`src/rtl/image_buffer_pkg.sv`:
```
// Shared types and constants for the image buffer controller and its word packer.
package image_buffer_pkg;

    localparam int WORD_ADDRESS_WIDTH = 14;
    localparam int MAX_FRAME_BYTES    = 65536;

    typedef enum logic [1:0] {
        ST_IDLE    = 2'd0,
        ST_CAPTURE = 2'd1,
        ST_FLUSH   = 2'd2,
        ST_DONE    = 2'd3
    } state_e;

endpackage

```
`src/rtl/image_buffer_word_packer.sv`:
```
// Packs captured bytes little-endian into 32-bit words, counts bytes, flags overflow
// and holds the single-cycle write_pending word for the LRAM port.
module image_buffer_word_packer
    import image_buffer_pkg::*;
#(
    parameter int BYTE_ADDRESS_WIDTH = WORD_ADDRESS_WIDTH + 2
) (
    input  logic                          clk_i,
    input  logic                          rst_i,
    input  logic                          clear_i,
    input  logic                          capture_i,
    input  logic                          pixel_valid_i,
    input  logic [7:0]                    pixel_data_i,
    input  logic                          frame_end_i,
    output logic [BYTE_ADDRESS_WIDTH:0]   count_o,
    output logic                          overflow_o,
    output logic                          pending_o,
    output logic                          pending_next_o,
    output logic [BYTE_ADDRESS_WIDTH-3:0] pending_addr_o,
    output logic [31:0]                   pending_data_o
);

    localparam int BAW = BYTE_ADDRESS_WIDTH;
    localparam logic [BAW:0] CNT_ONE = {{BAW{1'b0}}, 1'b1};

    logic [BAW:0]   count_q, count_d;
    logic           overflow_q, overflow_d;
    logic [31:0]    word_q, word_d, merged;
    logic           pend_q, pend_d;
    logic [BAW-3:0] pend_addr_q, pend_addr_d;
    logic [31:0]    pend_data_q, pend_data_d;
    logic [1:0]     lane;
    logic           accept;

    assign lane = count_q[1:0];

    always_comb begin
        count_d     = count_q;
        overflow_d  = overflow_q;
        word_d      = word_q;
        merged      = word_q;
        pend_d      = 1'b0;
        pend_addr_d = pend_addr_q;
        pend_data_d = pend_data_q;
        accept      = 1'b0;
        if (clear_i) begin
            count_d    = '0;
            overflow_d = 1'b0;
            word_d     = '0;
        end else if (capture_i) begin
            if (pixel_valid_i) begin
                // The count saturates at exactly 2^BAW bytes; its top bit marks a full frame.
                if (count_q[BAW]) begin
                    overflow_d = 1'b1;
                end else begin
                    accept = 1'b1;
                    merged[{lane, 3'b000} +: 8] = pixel_data_i;
                    count_d = count_q + CNT_ONE;
                    word_d  = merged;
                end
            end
            if ((accept && lane == 2'd3) || (frame_end_i && count_d[1:0] != 2'd0)) begin
                pend_d      = 1'b1;
                pend_addr_d = count_q[BAW-1:2];
                pend_data_d = merged;
                word_d      = '0;
            end
        end
    end

    always_ff @(posedge clk_i or posedge rst_i) begin
        if (rst_i) begin
            count_q     <= '0;
            overflow_q  <= 1'b0;
            word_q      <= '0;
            pend_q      <= 1'b0;
            pend_addr_q <= '0;
            pend_data_q <= '0;
        end else begin
            count_q     <= count_d;
            overflow_q  <= overflow_d;
            word_q      <= word_d;
            pend_q      <= pend_d;
            pend_addr_q <= pend_addr_d;
            pend_data_q <= pend_data_d;
        end
    end

    assign count_o        = count_q;
    assign overflow_o     = overflow_q;
    assign pending_o      = pend_q;
    assign pending_next_o = pend_d;
    assign pending_addr_o = pend_addr_q;
    assign pending_data_o = pend_data_q;

endmodule

```
`src/rtl/image_buffer_controller.sv`:
```
// Frame capture sequencer and single-port LRAM arbiter: pending capture writes always
// win the address port, host byte reads use every remaining cycle.
module image_buffer_controller
    import image_buffer_pkg::*;
#(
    parameter int BYTE_ADDRESS_WIDTH = WORD_ADDRESS_WIDTH + 2
) (
    input  logic                          clock_in,
    input  logic                          reset_in,
    input  logic                          capture_start_in,
    input  logic                          pixel_valid_in,
    input  logic [7:0]                    pixel_data_in,
    input  logic                          frame_end_in,
    output logic                          capture_busy_out,
    output logic                          capture_done_out,
    output logic [BYTE_ADDRESS_WIDTH:0]   captured_bytes_out,
    output logic                          overflow_out,
    input  logic                          read_request_valid_in,
    input  logic [BYTE_ADDRESS_WIDTH-1:0] read_request_address_in,
    output logic                          read_request_ready_out,
    output logic                          read_data_valid_out,
    output logic [7:0]                    read_data_out,
    output logic [BYTE_ADDRESS_WIDTH-3:0] ram_address_out,
    output logic [31:0]                   ram_write_data_out,
    output logic                          ram_write_enable_out,
    input  logic [31:0]                   ram_read_data_in
);

    state_e state_q, state_d;
    logic   start_ok, capturing, pending, pending_next, rd_accept;
    logic [BYTE_ADDRESS_WIDTH-3:0] pending_addr;

    logic       rd_vld_p0_q, rd_vld_p1_q;
    logic [1:0] rd_lane_p0_q, rd_lane_d;
    logic [7:0] rd_data_p1_q, rd_data_d;

    assign start_ok  = capture_start_in && (state_q == ST_IDLE || state_q == ST_DONE);
    assign capturing = (state_q == ST_CAPTURE);

    image_buffer_word_packer #(
        .BYTE_ADDRESS_WIDTH(BYTE_ADDRESS_WIDTH)
    ) u_packer (
        .clk_i          (clock_in),
        .rst_i          (reset_in),
        .clear_i        (start_ok),
        .capture_i      (capturing),
        .pixel_valid_i  (pixel_valid_in),
        .pixel_data_i   (pixel_data_in),
        .frame_end_i    (frame_end_in),
        .count_o        (captured_bytes_out),
        .overflow_o     (overflow_out),
        .pending_o      (pending),
        .pending_next_o (pending_next),
        .pending_addr_o (pending_addr),
        .pending_data_o (ram_write_data_out)
    );

    // FLUSH lasts only while the final word is being written, so DONE is reached
    // one cycle after frame end when nothing is left to write.
    always_comb begin
        state_d = state_q;
        case (state_q)
            ST_IDLE:    if (start_ok) state_d = ST_CAPTURE;
            ST_CAPTURE: if (frame_end_in) state_d = pending_next ? ST_FLUSH : ST_DONE;
            ST_FLUSH:   if (!pending_next) state_d = ST_DONE;
            ST_DONE:    if (start_ok) state_d = ST_CAPTURE;
            default:    state_d = ST_IDLE;
        endcase
    end

    always_ff @(posedge clock_in or posedge reset_in) begin
        if (reset_in) state_q <= ST_IDLE;
        else          state_q <= state_d;
    end

    assign capture_busy_out       = (state_q == ST_CAPTURE) || (state_q == ST_FLUSH);
    assign capture_done_out       = (state_q == ST_DONE);
    assign ram_write_enable_out   = pending;
    assign read_request_ready_out = !pending;
    assign ram_address_out        = pending ? pending_addr
                                            : read_request_address_in[BYTE_ADDRESS_WIDTH-1:2];
    assign rd_accept              = read_request_valid_in && !pending;

    assign rd_lane_d = rd_accept ? read_request_address_in[1:0] : rd_lane_p0_q;
    assign rd_data_d = rd_vld_p0_q ? ram_read_data_in[{rd_lane_p0_q, 3'b000} +: 8] : rd_data_p1_q;

    // p0: request accepted, RAM addressed; p1: RAM word returned, byte lane registered out
    always_ff @(posedge clock_in or posedge reset_in) begin
        if (reset_in) begin
            rd_vld_p0_q  <= 1'b0;
            rd_lane_p0_q <= 2'd0;
            rd_vld_p1_q  <= 1'b0;
            rd_data_p1_q <= 8'd0;
        end else begin
            rd_vld_p0_q  <= rd_accept;
            rd_lane_p0_q <= rd_lane_d;
            rd_vld_p1_q  <= rd_vld_p0_q;
            rd_data_p1_q <= rd_data_d;
        end
    end

    assign read_data_valid_out = rd_vld_p1_q;
    assign read_data_out       = rd_data_p1_q;

endmodule
```
`config.mk`:
```
export PLATFORM = asap7
export DESIGN_NAME = image_buffer_controller
export DESIGN_NICKNAME = d
export VERILOG_FILES = /design/src/rtl/image_buffer_pkg.sv /design/src/rtl/image_buffer_word_packer.sv /design/src/rtl/image_buffer_controller.sv
export SDC_FILE = /design/constraint.sdc
export NUM_CORES = 1
export LEC_CHECK = 0
export BUFFER_PORTS_ARGS = -buffer_cell BUFx3_ASAP7_75t_R
export CAP_MARGIN = 20
export CELL_PAD_IN_SITES_DETAIL_PLACEMENT = 0
export CELL_PAD_IN_SITES_GLOBAL_PLACEMENT = 2
export CORE_ASPECT_RATIO = 1.2
export CORE_MARGIN = 1.5
export CORE_UTILIZATION = 41
export CORNER = TC
export DETAILED_ROUTE_END_ITERATION = 8
export PLACE_DENSITY = 0.95
export SLEW_MARGIN = 20
export SYNTH_ARGS = -nofsm -noshare
export SYNTH_HDL_FRONTEND = slang
export SYNTH_HIERARCHICAL = 1
export SYNTH_MINIMUM_KEEP_SIZE = 0
export SYNTH_SLANG_ARGS = --single-unit
export TNS_END_PERCENT = 1
```
`constraint.sdc`:
```
# times in ps, capacitances in fF
create_clock -name clock_in -period 640 [get_ports clock_in]
set_input_delay 96 -clock clock_in [delete_from_list [all_inputs] [get_ports clock_in]]
set_output_delay 96 -clock clock_in [all_outputs]
set_load 2 [all_outputs]
```
# Yosys cells after proc, flatten, opt, wreduce, memory -nomap -nowiden
# Index checks and enable logic that the tools add are counted.
# classes
n_addsub,2
eq_ne,8
shift,3
n_mux,29
n_bitwise,1
reduce_logical,19
# op_table
cell,n
$mux W32,5
$mux W17,6
$bwmux W32,1
$shift A8 B7 Y32 const A,1
$shiftx A32 B6 Y8,1
$shiftx A8 B7 Y32,1
$add A17 B1 Y17 const B,1
$mux W14,1
$mux W1,12
$reduce_and A3 Y1,4
$reduce_bool A2 Y1,4
$neg A5 Y7,1
$eq A2 B2 Y1 const B,3
$mux W2,3
$ne A2 B2 Y1 const B,3
$pmux W2 S3,1
$logic_and A1 B1 Y1,4
$logic_or A1 B1 Y1,3
$eq A2 B1 Y1 const B,1
$logic_not A2 Y1,1
$ne A2 B1 Y1 const B,1
$reduce_and A2 Y1,1
$reduce_or A2 Y1,1
$logic_not A1 Y1,1
$not A1 Y1,1
# totals
regBits,111
inputBits,62
out_inout_bits,77
elab_cells,75

# Depth between registers and ports, before layout
# Gate-level depths: netlist of run 1.
# depth
word_depth,14
depth_mapped,12
depth_no_buf,8

# Hierarchy
# Netlist of run 1, hierarchy kept.
# modules_own_cells
mod,n_inst,cells_each,area_per_inst_um2,seq_area_each_um2
image_buffer_word_packer,1,527,78.528,36.771
image_buffer_controller,1,132,16.446,5.307

# Worst setup path after synthesis of run 1
# OpenSTA, ideal clock, no wires.
# synth_timing
path_kind,reg2reg
from,register state_q[1]
to,register state_q[0]
setup_time_ps,19.5
t_arrival_ps,327.7
t_required_ps,620.5
path_slack_ps,292.7
stages_incl_launch_ff,13
n_path_buf,4
synth_period_minus_slack_ps,347.3
path_cell_list,DFFASRHQNx1 > BUFx2 > XOR2x2 > NOR2x1 > BUFx6f > INVx1 > NAND2x1 > AO21x1 > BUFx3 > INVx4 > BUFx6f > OA211x2 > NOR2x1
# synth_via
elab_chain_len,7
elab_cells_between_ends,16
classes_between,6 x eq/ne; 5 x mux; 5 x reduce/logical
# synth_lines
element,line,source
from (decl),image_buffer_controller.sv:29,"state_e state_q, state_d;"
from (signal assigned),image_buffer_controller.sv:73,else state_q <= state_d;
$eq A2 B2 Y1 or $logic_not A2 Y1 (tied branches),image_buffer_controller.sv:37,assign start_ok = capture_start_in && (state_q == ST_IDLE || state_q == ST_DONE);
$logic_or A1 B1 Y1 *,image_buffer_controller.sv:37,
$logic_and A1 B1 Y1 *,image_buffer_controller.sv:37,
net start_ok,image_buffer_controller.sv:30,"logic start_ok, capturing, pending, pending_next, rd_accept;"
$mux W1 *,image_buffer_word_packer.sv:46,if (clear_i) begin
net pending_next,image_buffer_controller.sv:30,
$mux W1,image_buffer_controller.sv:64,ST_CAPTURE: if (frame_end_in) state_d = pending_next ? ST_FLUSH : ST_DONE;
$mux W2,image_buffer_controller.sv:64,
$pmux W2 S3,image_buffer_controller.sv:62,case (state_q)
# Mark *: on every way through the listed nets, which the timed path passes. The rest lies on a longest branch. The select of a mux whose other input is x is not followed.
# A chain may end at the register's enable or synchronous reset.

# Final worst setup path of run 1
# layout_timing
from,register state_q[1]
to,register u_packer.count_q[10] (netlist: u_packer/count_o[10])
# layout_via
elab_chain_len,5
elab_cells_between_ends,10
classes_between,3 x eq/ne; 1 x mux; 6 x reduce/logical
# layout_lines
element,line,source
$eq A2 B2 Y1 or $logic_not A2 Y1 (tied branches),image_buffer_controller.sv:37,
$logic_or A1 B1 Y1 *,image_buffer_controller.sv:37,
$logic_and A1 B1 Y1 *,image_buffer_controller.sv:37,
net start_ok,image_buffer_controller.sv:30,
$ne A2 B2 Y1 (no line) or $reduce_bool A2 Y1 (tied branches),n/a,
$reduce_and A3 Y1 (no line),n/a,
to (signal assigned),image_buffer_word_packer.sv:80,count_q <= count_d;
to (decl),image_buffer_word_packer.sv:26,"logic [BAW:0] count_q, count_d;"
# Mark *: on every way through the listed nets, which the timed path passes. The rest lies on a longest branch.

==> flow_summary.toml, run 1 <==
[status]
status = "completed"

[critical_path]
worst_ep_required_time_ps = 693
start_kind = "register"
r2r_cells = 7
end_kind = "register"
crit_type = "reg -> reg"
critical_path.max_fanout = 19
arrival_ps = 491

[sta]
fin_crit_ps = 438.6
worst_pin_slew_ps = 225.5
hold_viol = 0
maxSlewViolCount = 0
grt_setup_unrepaired = "false"
skew_ps = 5.209
setup-tns-final_ps = 0
setup_viol = 0
clock.fmax_mhz = 2280
min_period_over_period = 0.6853
slew_headroom = 0.2952

[clock_tree]
cts_hold_buffers = 0
path_clk_slew_ps = 31
ctsResizeCount = 0
cts_max_level = 3
cts_setup_buffers = 0
cts_tree = "built"
cts-root-buf = "BUFx4"
cts_buffers = 9
clock_sinks = 111
clock_path_buffers = 2
clkLatencyLatePin_ps = 69

[route]
wire_per_inst_um = 2.101
finalWirelength_mm = 2.088
drc_errors = 0
dr.pass1.iters = 4
vias_per_cell = 6.766
m3_length_um = 965
vias = 6725
first_iter_violations = 232
wl_m4_um = 213
wirelength_m2_um = 835
antenna_left = 0

[cells_and_area]
fin_nets = 929
final_cells = 994
syn_to_final_growth_pct = 18.65
fin_area_um2 = 112.7
drive_above_1_share = 0.3280
antenna_cells = 0
fill_cells = 1228

[placed_design]
gp_congestion = 0.5206
dp_hpwl_mm = 1.537
dpl_cell_area_um2 = 110.6
post-place-cells = 978
port-buffer-count = 138

[power_and_ir_drop]
p_clk_frac = 0.119
p_per_area_nw_per_um2 = 8844
ir_worst_vdd_mv = 2.675
combPwrFrac = 0.559
switching_share = 0.4221
leakagePower_nw = 78.84
seq_power_share = 0.322
power.switching_w = 0.0004207
p_int_w = 0.0005759

[grt]
grt-ovfl-total = 0
grt_pass1_wl_mm = 3.284
m3_usage = 0.1427
use_m2 = 0.1885
first_global_vias = 5921
grt_max_degree = 58
grt_busiest_layer = "M2"
use_m4 = 0.02069
grt_use_total = 0.07630

[synth]
synth_cell_types = 41
synthCells = 659
syn_area_um2 = 94.97
synth-seq-area-share = 0.4430
ys_ff_latch = 111
syn_avg_cell_area_um2 = 0.1441
yosysWarnings = 33

[floorplanning]
start_util = 0.4155
die_w_um = 16.89
rows = 61
boundaryPins = 139
core_um2 = 228.6
dieHeight_um = 19.67
dieArea_um2 = 332.3

[min_path]
hold_path.class = "in -> reg"
hold_depth = 2

[job]
maxCapViolations = 0
[layout by cell type, fill, tap and decap left out, drive strengths merged]
| cell type | count |
|---|---|
| AND2 | 23 |
| AND3 | 9 |
| AND4 | 3 |
| AND5 | 2 |
| AO21 | 29 |
| AO211 | 1 |
| AO221 | 32 |
| AO31 | 2 |
| AO32 | 1 |
| AOI21 | 26 |
| AOI211 | 1 |
| AOI22 | 1 |
| AOI221 | 8 |
| BUF | 160 |
| CKINVDC | 1 |
| DFFASRHQN | 111 |
| INV | 107 |
| NAND2 | 40 |
| NAND3 | 3 |
| NOR2 | 6 |
| OA21 | 37 |
| OA211 | 27 |
| OA31 | 1 |
| OAI21 | 66 |
| OR2 | 13 |
| OR3 | 31 |
| OR4 | 13 |
| OR5 | 2 |
| TIEHI | 111 |
| XNOR2 | 4 |
| XOR2 | 1 |
[synth_stat cells, drive strengths merged]
| cell type | instances | area (um2) |
|---|---|---|
| DFFASRHQN | 111 | 42.08 |
| INV | 104 | 4.651 |
| OAI21 | 66 | 7.698 |
| BUF | 60 | 5.715 |
| NAND2 | 40 | 3.499 |
| OA21 | 37 | 3.776 |
| AO221 | 32 | 4.666 |
| OR3 | 31 | 2.712 |
| AO21 | 29 | 2.537 |
| OA211 | 27 | 3.149 |
| AOI21 | 26 | 3.033 |
| AND2 | 23 | 2.012 |
| OR2 | 13 | 1.196 |
| OR4 | 13 | 1.356 |
| AND3 | 9 | 0.8165 |
| AOI221 | 8 | 1.633 |
| NOR2 | 6 | 0.5832 |
| XNOR2 | 4 | 0.6415 |
| AND4 | 3 | 0.3062 |
| NAND3 | 3 | 0.4811 |
| AND5 | 2 | 0.5832 |
| AO31 | 2 | 0.4666 |
| OR5 | 2 | 0.2333 |
| TIEHI | 2 | 0.08748 |
| AO211 | 1 | 0.2333 |
| AO32 | 1 | 0.1312 |
| AOI211 | 1 | 0.1750 |
| AOI22 | 1 | 0.1458 |
| OA31 | 1 | 0.2187 |
| XOR2 | 1 | 0.1604 |
[worst max-delay path: stages, from the launching register on]
cell and delay, ps:
DFFASRHQNx1 90, XOR2x2 49, NOR2x1 38, INVx1 45, BUFx3 45, AO21x1 79
OR4x2 42, AND3x2 28
[stage by stage]
stage / power (W) / hold WS (ps) / utilization / setup slack, ps
after floorplan: 0.0007828 / 53.56 / - / 287.1
after global placement: 0.0008880 / 55.31 / 0.4837 / 212.7
after detailed placement: 0.0008899 / 55.80 / 0.4837 / 208.3
after CTS: 0.001005 / 42.09 / 0.4930 / 206.6
after global routing: 0.001042 / 39.53 / 0.4930 / 189.9
final: 0.0009966 / 45.34 / 0.4930 / 201.4
[metal layers]
| layer | up-vias | part of all wire |
|---|---|---|
| M7 | - | 0 |
| M6 | 0 | 0 |
| M5 | 0 | 0.035 |
| M4 | 76 | 0.10 |
| M3 | 434 | 0.46 |
| M2 | 3662 | 0.40 |
| M1 | 2553 | - |
[cell families after synthesis]
family / count (synthesis) / synth area share
buffers and inverters: 164 / 0.1091
xor gates and xnor gates: 5 / 0.008443
and+or+nand+nor: 145 / 0.1451
DFF: 111 / 0.4430
other: 2 / 0.0009211
AOI/OAI and AO/OA: 232 / 0.2934
[path summary, 6_finish.rpt]
path | from | endpoint | slack [ps]
worst max-delay path | state_q[1]$_DFFE_PP0P_ | u_packer/count_o[10]$_DFFE_PP0P_ | 201
worst min-delay path | read_request_valid_in | rd_vld_p0_q$_DFF_PP0_ | 45
worst max register to register | state_q[1]$_DFFE_PP0P_ | u_packer/count_o[10]$_DFFE_PP0P_ | 201
worst min register to register | u_packer/word_q[28]$_DFFE_PP0P_ | u_packer/word_q[28]$_DFFE_PP0P_ | 54
max in group asynchronous | reset_in | u_packer/word_q[6]$_DFFE_PP0P_ | 440
min in group asynchronous | reset_in | read_data_out[7]$_DFFE_PP0P_ | 53
[sequential cells by signal, indices dropped and copies added (netlist names)]
name	flops
rd_lane_p0_q	2
rd_vld_p0_q	1
read_data_out	8
read_data_valid_out	1
state_q	2
u_packer/count_o	17
u_packer/overflow_o	1
u_packer/pending_addr_o	14
u_packer/pending_data_o	32
u_packer/pending_o	1
u_packer/word_q	32
[power by group through the flow]
| stage | Clock, W | Sequential, W | Combinational [W] |
|---|---|---|---|
| finish | 0.000119 | 0.000321 | 0.000557 |
| global route | 0.000126 | 0.000326 | 0.000590 |
| floorplan | 0 | 0.000314 | 0.000469 |
| CTS | 0.000120 | 0.000322 | 0.000563 |
| global placement | 0 | 0.000327 | 0.000561 |
| detailed placement | 0 | 0.000328 | 0.000562 |
[layout make-up]
| type | count | area [um2] | area share |
|---|---|---|---|
| clock buffers | 12 | 1.502 | 0.01333 |
| clock inverters | 4 | 0.6269 | 0.005563 |
| inverters | 104 | 4.680 | 0.04153 |
| multi-input cells | 382 | 42.44 | 0.3766 |
| flip-flops and latches | 111 | 42.08 | 0.3734 |
| well taps | 122 | 3.558 | 0.03157 |
| tie cells | 111 | 4.855 | 0.04308 |
| repair buffers | 148 | 12.95 | 0.1149 |
Note: power is estimated with default switching activity, not from simulation.
==> inputs of run 2 (changes only) <==
--- a/config.mk
+++ b/config.mk
@@ -11,10 +11,10 @@
 export CELL_PAD_IN_SITES_GLOBAL_PLACEMENT = 2
 export CORE_ASPECT_RATIO = 1.2
 export CORE_MARGIN = 1.5
-export CORE_UTILIZATION = 41
+export CORE_UTILIZATION = 34
 export CORNER = TC
 export DETAILED_ROUTE_END_ITERATION = 8
-export PLACE_DENSITY = 0.95
+export PLACE_DENSITY = 0.85
 export SLEW_MARGIN = 20
 export SYNTH_ARGS = -nofsm -noshare
 export SYNTH_HDL_FRONTEND = slang
==> constraint.sdc (replaced) <==
# times in ps, capacitances in fF
create_clock -name clock_in -period 390 [get_ports clock_in]
set_input_delay 58.5 -clock clock_in [delete_from_list [all_inputs] [get_ports clock_in]]
set_output_delay 58.5 -clock clock_in [all_outputs]
set_load 2 [all_outputs]
==> run 2 against run 1 <==
Net effect: cell count increased by 1.9%; clock power increased by 50%; die area increased by 17%; core utilization decreased by 8.1 points; first-iteration DRC count decreased by 36%; critical path depth decreased by 3; non-clock buffer count increased by 7; critical path type is now reg -> out; critical endpoint is now ram_address_out[12]; highest routed layer unchanged.
==> flow_summary.toml, run 2 (synthesized netlist as in run 1, its figures left out) <==
[route]
vias = 6825
finalWirelength_mm = 2.192
wire_per_inst_um = 2.164
drc_errors = 0
vias_per_cell = 6.737
first_iter_violations = 148
dr.pass1.iters = 4
antenna_left = 0

[sta]
skew_ps = 6.870
slew_headroom = 0.3882
min_period_over_period = 0.9158
hold_viol = 0
maxSlewViolCount = 0
fin_crit_ps = 357.1
setup-tns-final_ps = 0
clock.fmax_mhz = 2800
grt_setup_unrepaired = "false"
worst_pin_slew_ps = 195.8
setup_viol = 0

[clock_tree]
clock_path_buffers = 2
cts-root-buf = "BUFx4"
clkLatencyLatePin_ps = 70
path_clk_slew_ps = 33
cts_tree = "built"
clock_sinks = 111
cts_max_level = 3
cts_buffers = 9

[critical_path]
critical-path-slowest-cell = "DFFASRHQNx1"
crit_buf_inv = 3
worst_ep_required_time_ps = 332
r2r-end = "u_packer/word_q[24]$_DFFE_PP0P_"
end_kind = "output pin"
r2r_cells = 5
path_cells = "INVx1 -> INVx2 -> AO21x1 -> BUFx3"
regToRegSetupSlack_ps = 53
arrival_ps = 299
start_kind = "register"
path_delay_family = "buffers and inverters"
rr_startpoint = "u_packer/count_o[1]$_DFFE_PP0P_"
max_stage_delay_ps = 62
critical_path.max_fanout = 18
crit_type = "reg -> out"
setup.worst_path.start = "u_packer/pending_o$_DFF_PP0_"

[cells_and_area]
final_cell_mix = "152 x BUFx3, 111 x DFFASRHQNx1, 111 x TIEHIx1"
fill_cells = 1439
syn_to_final_growth_pct = 19.37
drive_above_1_share = 0.3345
antenna_cells = 0
fin_util = 0.4116
fin_area_um2 = 113.4
layout_commonest_cell = "BUFx3"
fin_nets = 936

[floorplanning]
start_util = 0.3448
dieHeight_um = 21.31
dieArea_um2 = 389.0
boundaryPins = 139
die_w_um = 18.26
core_um2 = 275.5
rows = 67

[power_and_ir_drop]
p_int_w = 0.0009371
p_total_w = 0.001636
leakagePower_nw = 79.71
p_per_area_nw_per_um2 = 14430
seq_power_share = 0.321
ir_worst_vdd_mv = 4.019
combPwrFrac = 0.569
switching_share = 0.4272
p_clk_frac = 0.109
power.switching_w = 0.0006989

[placed_design]
port-buffer-count = 138
dpl_cell_area_um2 = 111.6
gp_congestion = 0.5348
dp_hpwl_mm = 1.608

[grt]
grt_pass1_wl_mm = 3.432
grt_use_total = 0.06782
grt-ovfl-total = 0
first_global_vias = 6177
grt_max_degree = 52

[min_path]
min_from = "ram_read_data_in[6]"
hold_path.class = "in -> reg"
hold_depth = 3
min_to = "read_data_out[6]$_DFFE_PP0P_"

[status]
status = "completed"

[job]
maxCapViolations = 0
## run 2: cell types whose count changed in the layout (fill, tap and decap cells not counted)
cell	previous run	this run
INVx6	0	2
INVx2	2	3
CKINVDCx6p67	1	0
BUFx2	0	2
BUFx10	2	1
BUFx6f	0	1
BUFx3	148	152
INVx1	99	98
## run 2: how the worst max path moves through the flow
stage                                            endpoint  slack (ps)  cells past startpoint
after floorplan                    state_q[0]$_DFFE_PP0P_          43                     12
after global placement    u_packer/word_q[24]$_DFFE_PP0P_          58                      5
after detailed placement  u_packer/word_q[24]$_DFFE_PP0P_          53                      5
after CTS                             ram_address_out[12]          26                      4
after global routing                  ram_address_out[12]          12                      4
final                                 ram_address_out[12]          33                      4
## run 2: cell type report
class / instances / area, um2 / share of cell area
clock inverters: 5 / 0.5103 / 0.004501
inverters: 104 / 4.695 / 0.04141
clock buffers: 11 / 1.166 / 0.01029
well taps: 134 / 3.907 / 0.03447
tie cells: 111 / 4.855 / 0.04282
multi-input cells: 382 / 42.44 / 0.3744
repair buffers: 155 / 13.72 / 0.1210
flip-flops and latches: 111 / 42.08 / 0.3711
## run 2: stage by stage
stage	instances	worst slack [ps]	hold slack (ps)
floorplan	768	42.75	53.56
global placement	996	58.17	55.66
detailed placement	996	52.88	55.37
CTS	1012	26.14	1.492
global route	1013	12.39	5.500
finish	1013	32.86	9.207
## run 2: worst register-to-register path, stage by stage (launching register included)
cell         delay (ps)
DFFASRHQNx1          77
BUFx3                60
INVx2                29
AO32x2               63
OR3x1                67
AOI21x1              23
## run 2: power by group through the flow
stage	registers (W)	logic, W	clock network [W]
2_1_floorplan	0.000516	0.000769	0
3_5_place_dp	0.000538	0.000942	0
6_report	0.000526	0.000932	0.000178
4_1_cts	0.000527	0.000944	0.000182
5_1_grt	0.000534	0.000989	0.000190
3_3_place_gp	0.000537	0.000937	0
## run 2: what timing repair did
item                                    CTS  global route
endpoints found under the hold margin     0             1
endpoints found under the setup margin   12             0
setup buffers                             0             0
hold buffers                              0             1
resized for setup                         1             0
## run 2: per-layer routing
layer,vias to the layer above,routed length (um),share of wire,track usage
M3,360,1025,0.47,0.1285
M1,2567,-,-,-
M5,0,86,0.039,0.02347
M4,84,174,0.079,0.01857
M7,-,0,0,0
M2,3814,905,0.41,0.1620
M6,0,0,0,0
==> inputs of run 3 (changes only) <==
--- a/config.mk
+++ b/config.mk
@@ -6,7 +6,7 @@
 export NUM_CORES = 1
 export LEC_CHECK = 0
 export BUFFER_PORTS_ARGS = -buffer_cell BUFx3_ASAP7_75t_R
-export CAP_MARGIN = 20
+export CAP_MARGIN = 15
 export CELL_PAD_IN_SITES_DETAIL_PLACEMENT = 0
 export CELL_PAD_IN_SITES_GLOBAL_PLACEMENT = 2
 export CORE_ASPECT_RATIO = 1.2
==> constraint.sdc (replaced) <==
# times in ps, capacitances in fF
create_clock -name clock_in -period 390 [get_ports clock_in]
set_input_delay 78 -clock clock_in [delete_from_list [all_inputs] [get_ports clock_in]]
set_output_delay 78 -clock clock_in [all_outputs]
set_load 2 [all_outputs]
==> run 3 against run 2 <==
Net effect: critical endpoint is now ram_address_out[0]; register-to-register slack improved by 8 ps; sequential share of layout area is 0.11 points lower; wire length down 0.27%; via count fell by 1.1%; worst setup slack worse by 6.8 ps; design area increased by 0.30%; largest cell class unchanged.
==> flow_summary.toml, run 3 (synthesized netlist as in run 1, its figures left out) <==
[sta]
worst_pin_slew_ps = 196.7
skew_ps = 5.875
setup_viol = 0
maxSlewViolCount = 0
fin_crit_ps = 363.9
slew_headroom = 0.3853
grt_setup_unrepaired = "false"
hold_viol = 0
min_period_over_period = 0.9331
clock.fmax_mhz = 2748
setup-tns-final_ps = 0

[clock_tree]
clock_sinks = 111
ctsResizeCount = 0
cts_hold_buffers = 0
path_clk_slew_ps = 30
cts_buffers = 9
cts_max_level = 3
clkLatencyLatePin_ps = 70
clock_path_buffers = 2
cts_tree = "built"
cts-root-buf = "BUFx4"
cts_setup_buffers = 0

[critical_path]
start_kind = "register"
regToRegSetupSlack_ps = 61
crit_type = "reg -> out"
rr_startpoint = "state_q[0]$_DFFE_PP0P_"
setup.worst_path.start = "u_packer/pending_o$_DFF_PP0_"
worst_ep_required_time_ps = 312
critical_path.max_fanout = 18
arrival_ps = 286
r2r_cells = 7
r2r-end = "u_packer/word_q[26]$_DFFE_PP0P_"
cp-endpoint = "ram_address_out[0]"
end_kind = "output pin"

[route]
first_iter_violations = 197
antenna_left = 0
wl_m4_um = 148
drc_errors = 0
dr.pass1.iters = 4
finalWirelength_mm = 2.186
vias = 6753
m3_length_mm = 1.026
wire_per_inst_um = 2.156
wirelength_m2_um = 928
vias_per_cell = 6.660

[placed_design]
dp_hpwl_mm = 1.633
gp_congestion = 0.5322
port-buffer-count = 138

[cells_and_area]
syn_to_final_growth_pct = 19.73
multi_input_area_um2 = 42.44
fin_util = 0.4128
layout_commonest_cell = "BUFx3"
antenna_cells = 0
final_cell_mix = "153 x BUFx3, 111 x DFFASRHQNx1, 111 x TIEHIx1"
drive_above_1_share = 0.3341
fill_cells = 1403
seq_area_um2 = 42.08
fin_nets = 937

[power_and_ir_drop]
leakagePower_nw = 80.30
p_per_area_nw_per_um2 = 14560
ir_worst_vdd_mv = 3.278

[grt]
grt_pass1_wl_mm = 3.381
first_global_vias = 5975
grt_max_degree = 54
grt_use_total = 0.06765
grt-ovfl-total = 0

[status]
status = "completed"

[job]
maxCapViolations = 0

[floorplanning]
die_w_um = 18.26
rows = 67
dieHeight_um = 21.31
core_um2 = 275.5
start_util = 0.3448
dieArea_um2 = 389.0
boundaryPins = 139

[min_path]
hold_path.class = "in -> reg"
run 3: changes by cell type in the layout (fill, tap and decap cells not counted):
| cell | delta |
|---|---|
| BUFx3 | +1 |
| INVx6 | -2 |
| BUFx8 | +2 |
| BUFx6f | +2 |
| INVx1 | +1 |
| BUFx2 | -2 |
| INVx2 | -1 |
run 3: final cells by class:
type | instances | share of cell area
multi-input combinational | 382 | 0.3733
sequential | 111 | 0.3700
timing repair buffer | 156 | 0.1216
tie | 111 | 0.04270
inverter | 104 | 0.04116
tap | 134 | 0.03436
clock buffer | 13 | 0.01449
clock inverter | 3 | 0.002436
run 3: through the flow:
step                      total power, W  cell area (um2)  hold WS, ps  cells  setup WS, ps
final                           0.001656            113.7        25.48   1014         26.08
after global routing            0.001732            113.7        16.91   1014         3.409
after CTS                       0.001674            113.7        21.18   1014         19.23
after detailed placement        0.001484            111.8        55.52    998         64.21
after global placement          0.001477            111.8        55.37    998         68.54
after floorplan                 0.001285            99.74        53.56    768         42.75
run 3: critical path, cell delays in order, from the launching register on:
cell and delay (ps):
DFFASRHQNx1 60, INVx1 11, BUFx3 31, INVx1 51
AO21x1 38, BUFx3 20
run 3: worst min path at each step:
stage | slack [ps] | cells past startpoint | start | endpoint
after floorplan | 54 | 1 | u_packer/word_q[24]$_DFFE_PP0P_ | u_packer/word_q[24]$_DFFE_PP0P_
after detailed placement | 56 | 1 | u_packer/word_q[27]$_DFFE_PP0P_ | u_packer/word_q[27]$_DFFE_PP0P_
after global placement | 55 | 1 | u_packer/word_q[26]$_DFFE_PP0P_ | u_packer/word_q[26]$_DFFE_PP0P_
final | 25 | 2 | read_request_valid_in | rd_vld_p0_q$_DFF_PP0_
after global routing | 17 | 2 | read_request_valid_in | rd_vld_p0_q$_DFF_PP0_
after CTS | 21 | 2 | read_request_valid_in | rd_vld_p0_q$_DFF_PP0_
run 3: metal layers:
metal,vias up,GRT usage,part of all wire
M1,2569,-,-
M2,3776,0.1651,0.42
M3,326,0.1259,0.47
M4,82,0.01789,0.068
M5,0,0.02306,0.038
M6,0,0,0
M7,-,0,0
run 3: report_power, final:
part	switching (W)	total (W)	internal (W)
Clock	0.000112	0.000194	0.0000824
Sequential	0.0000784	0.000528	0.000450
Combinational	0.000504	0.000933	0.000429
Total	0.000694	0.00166	0.000961
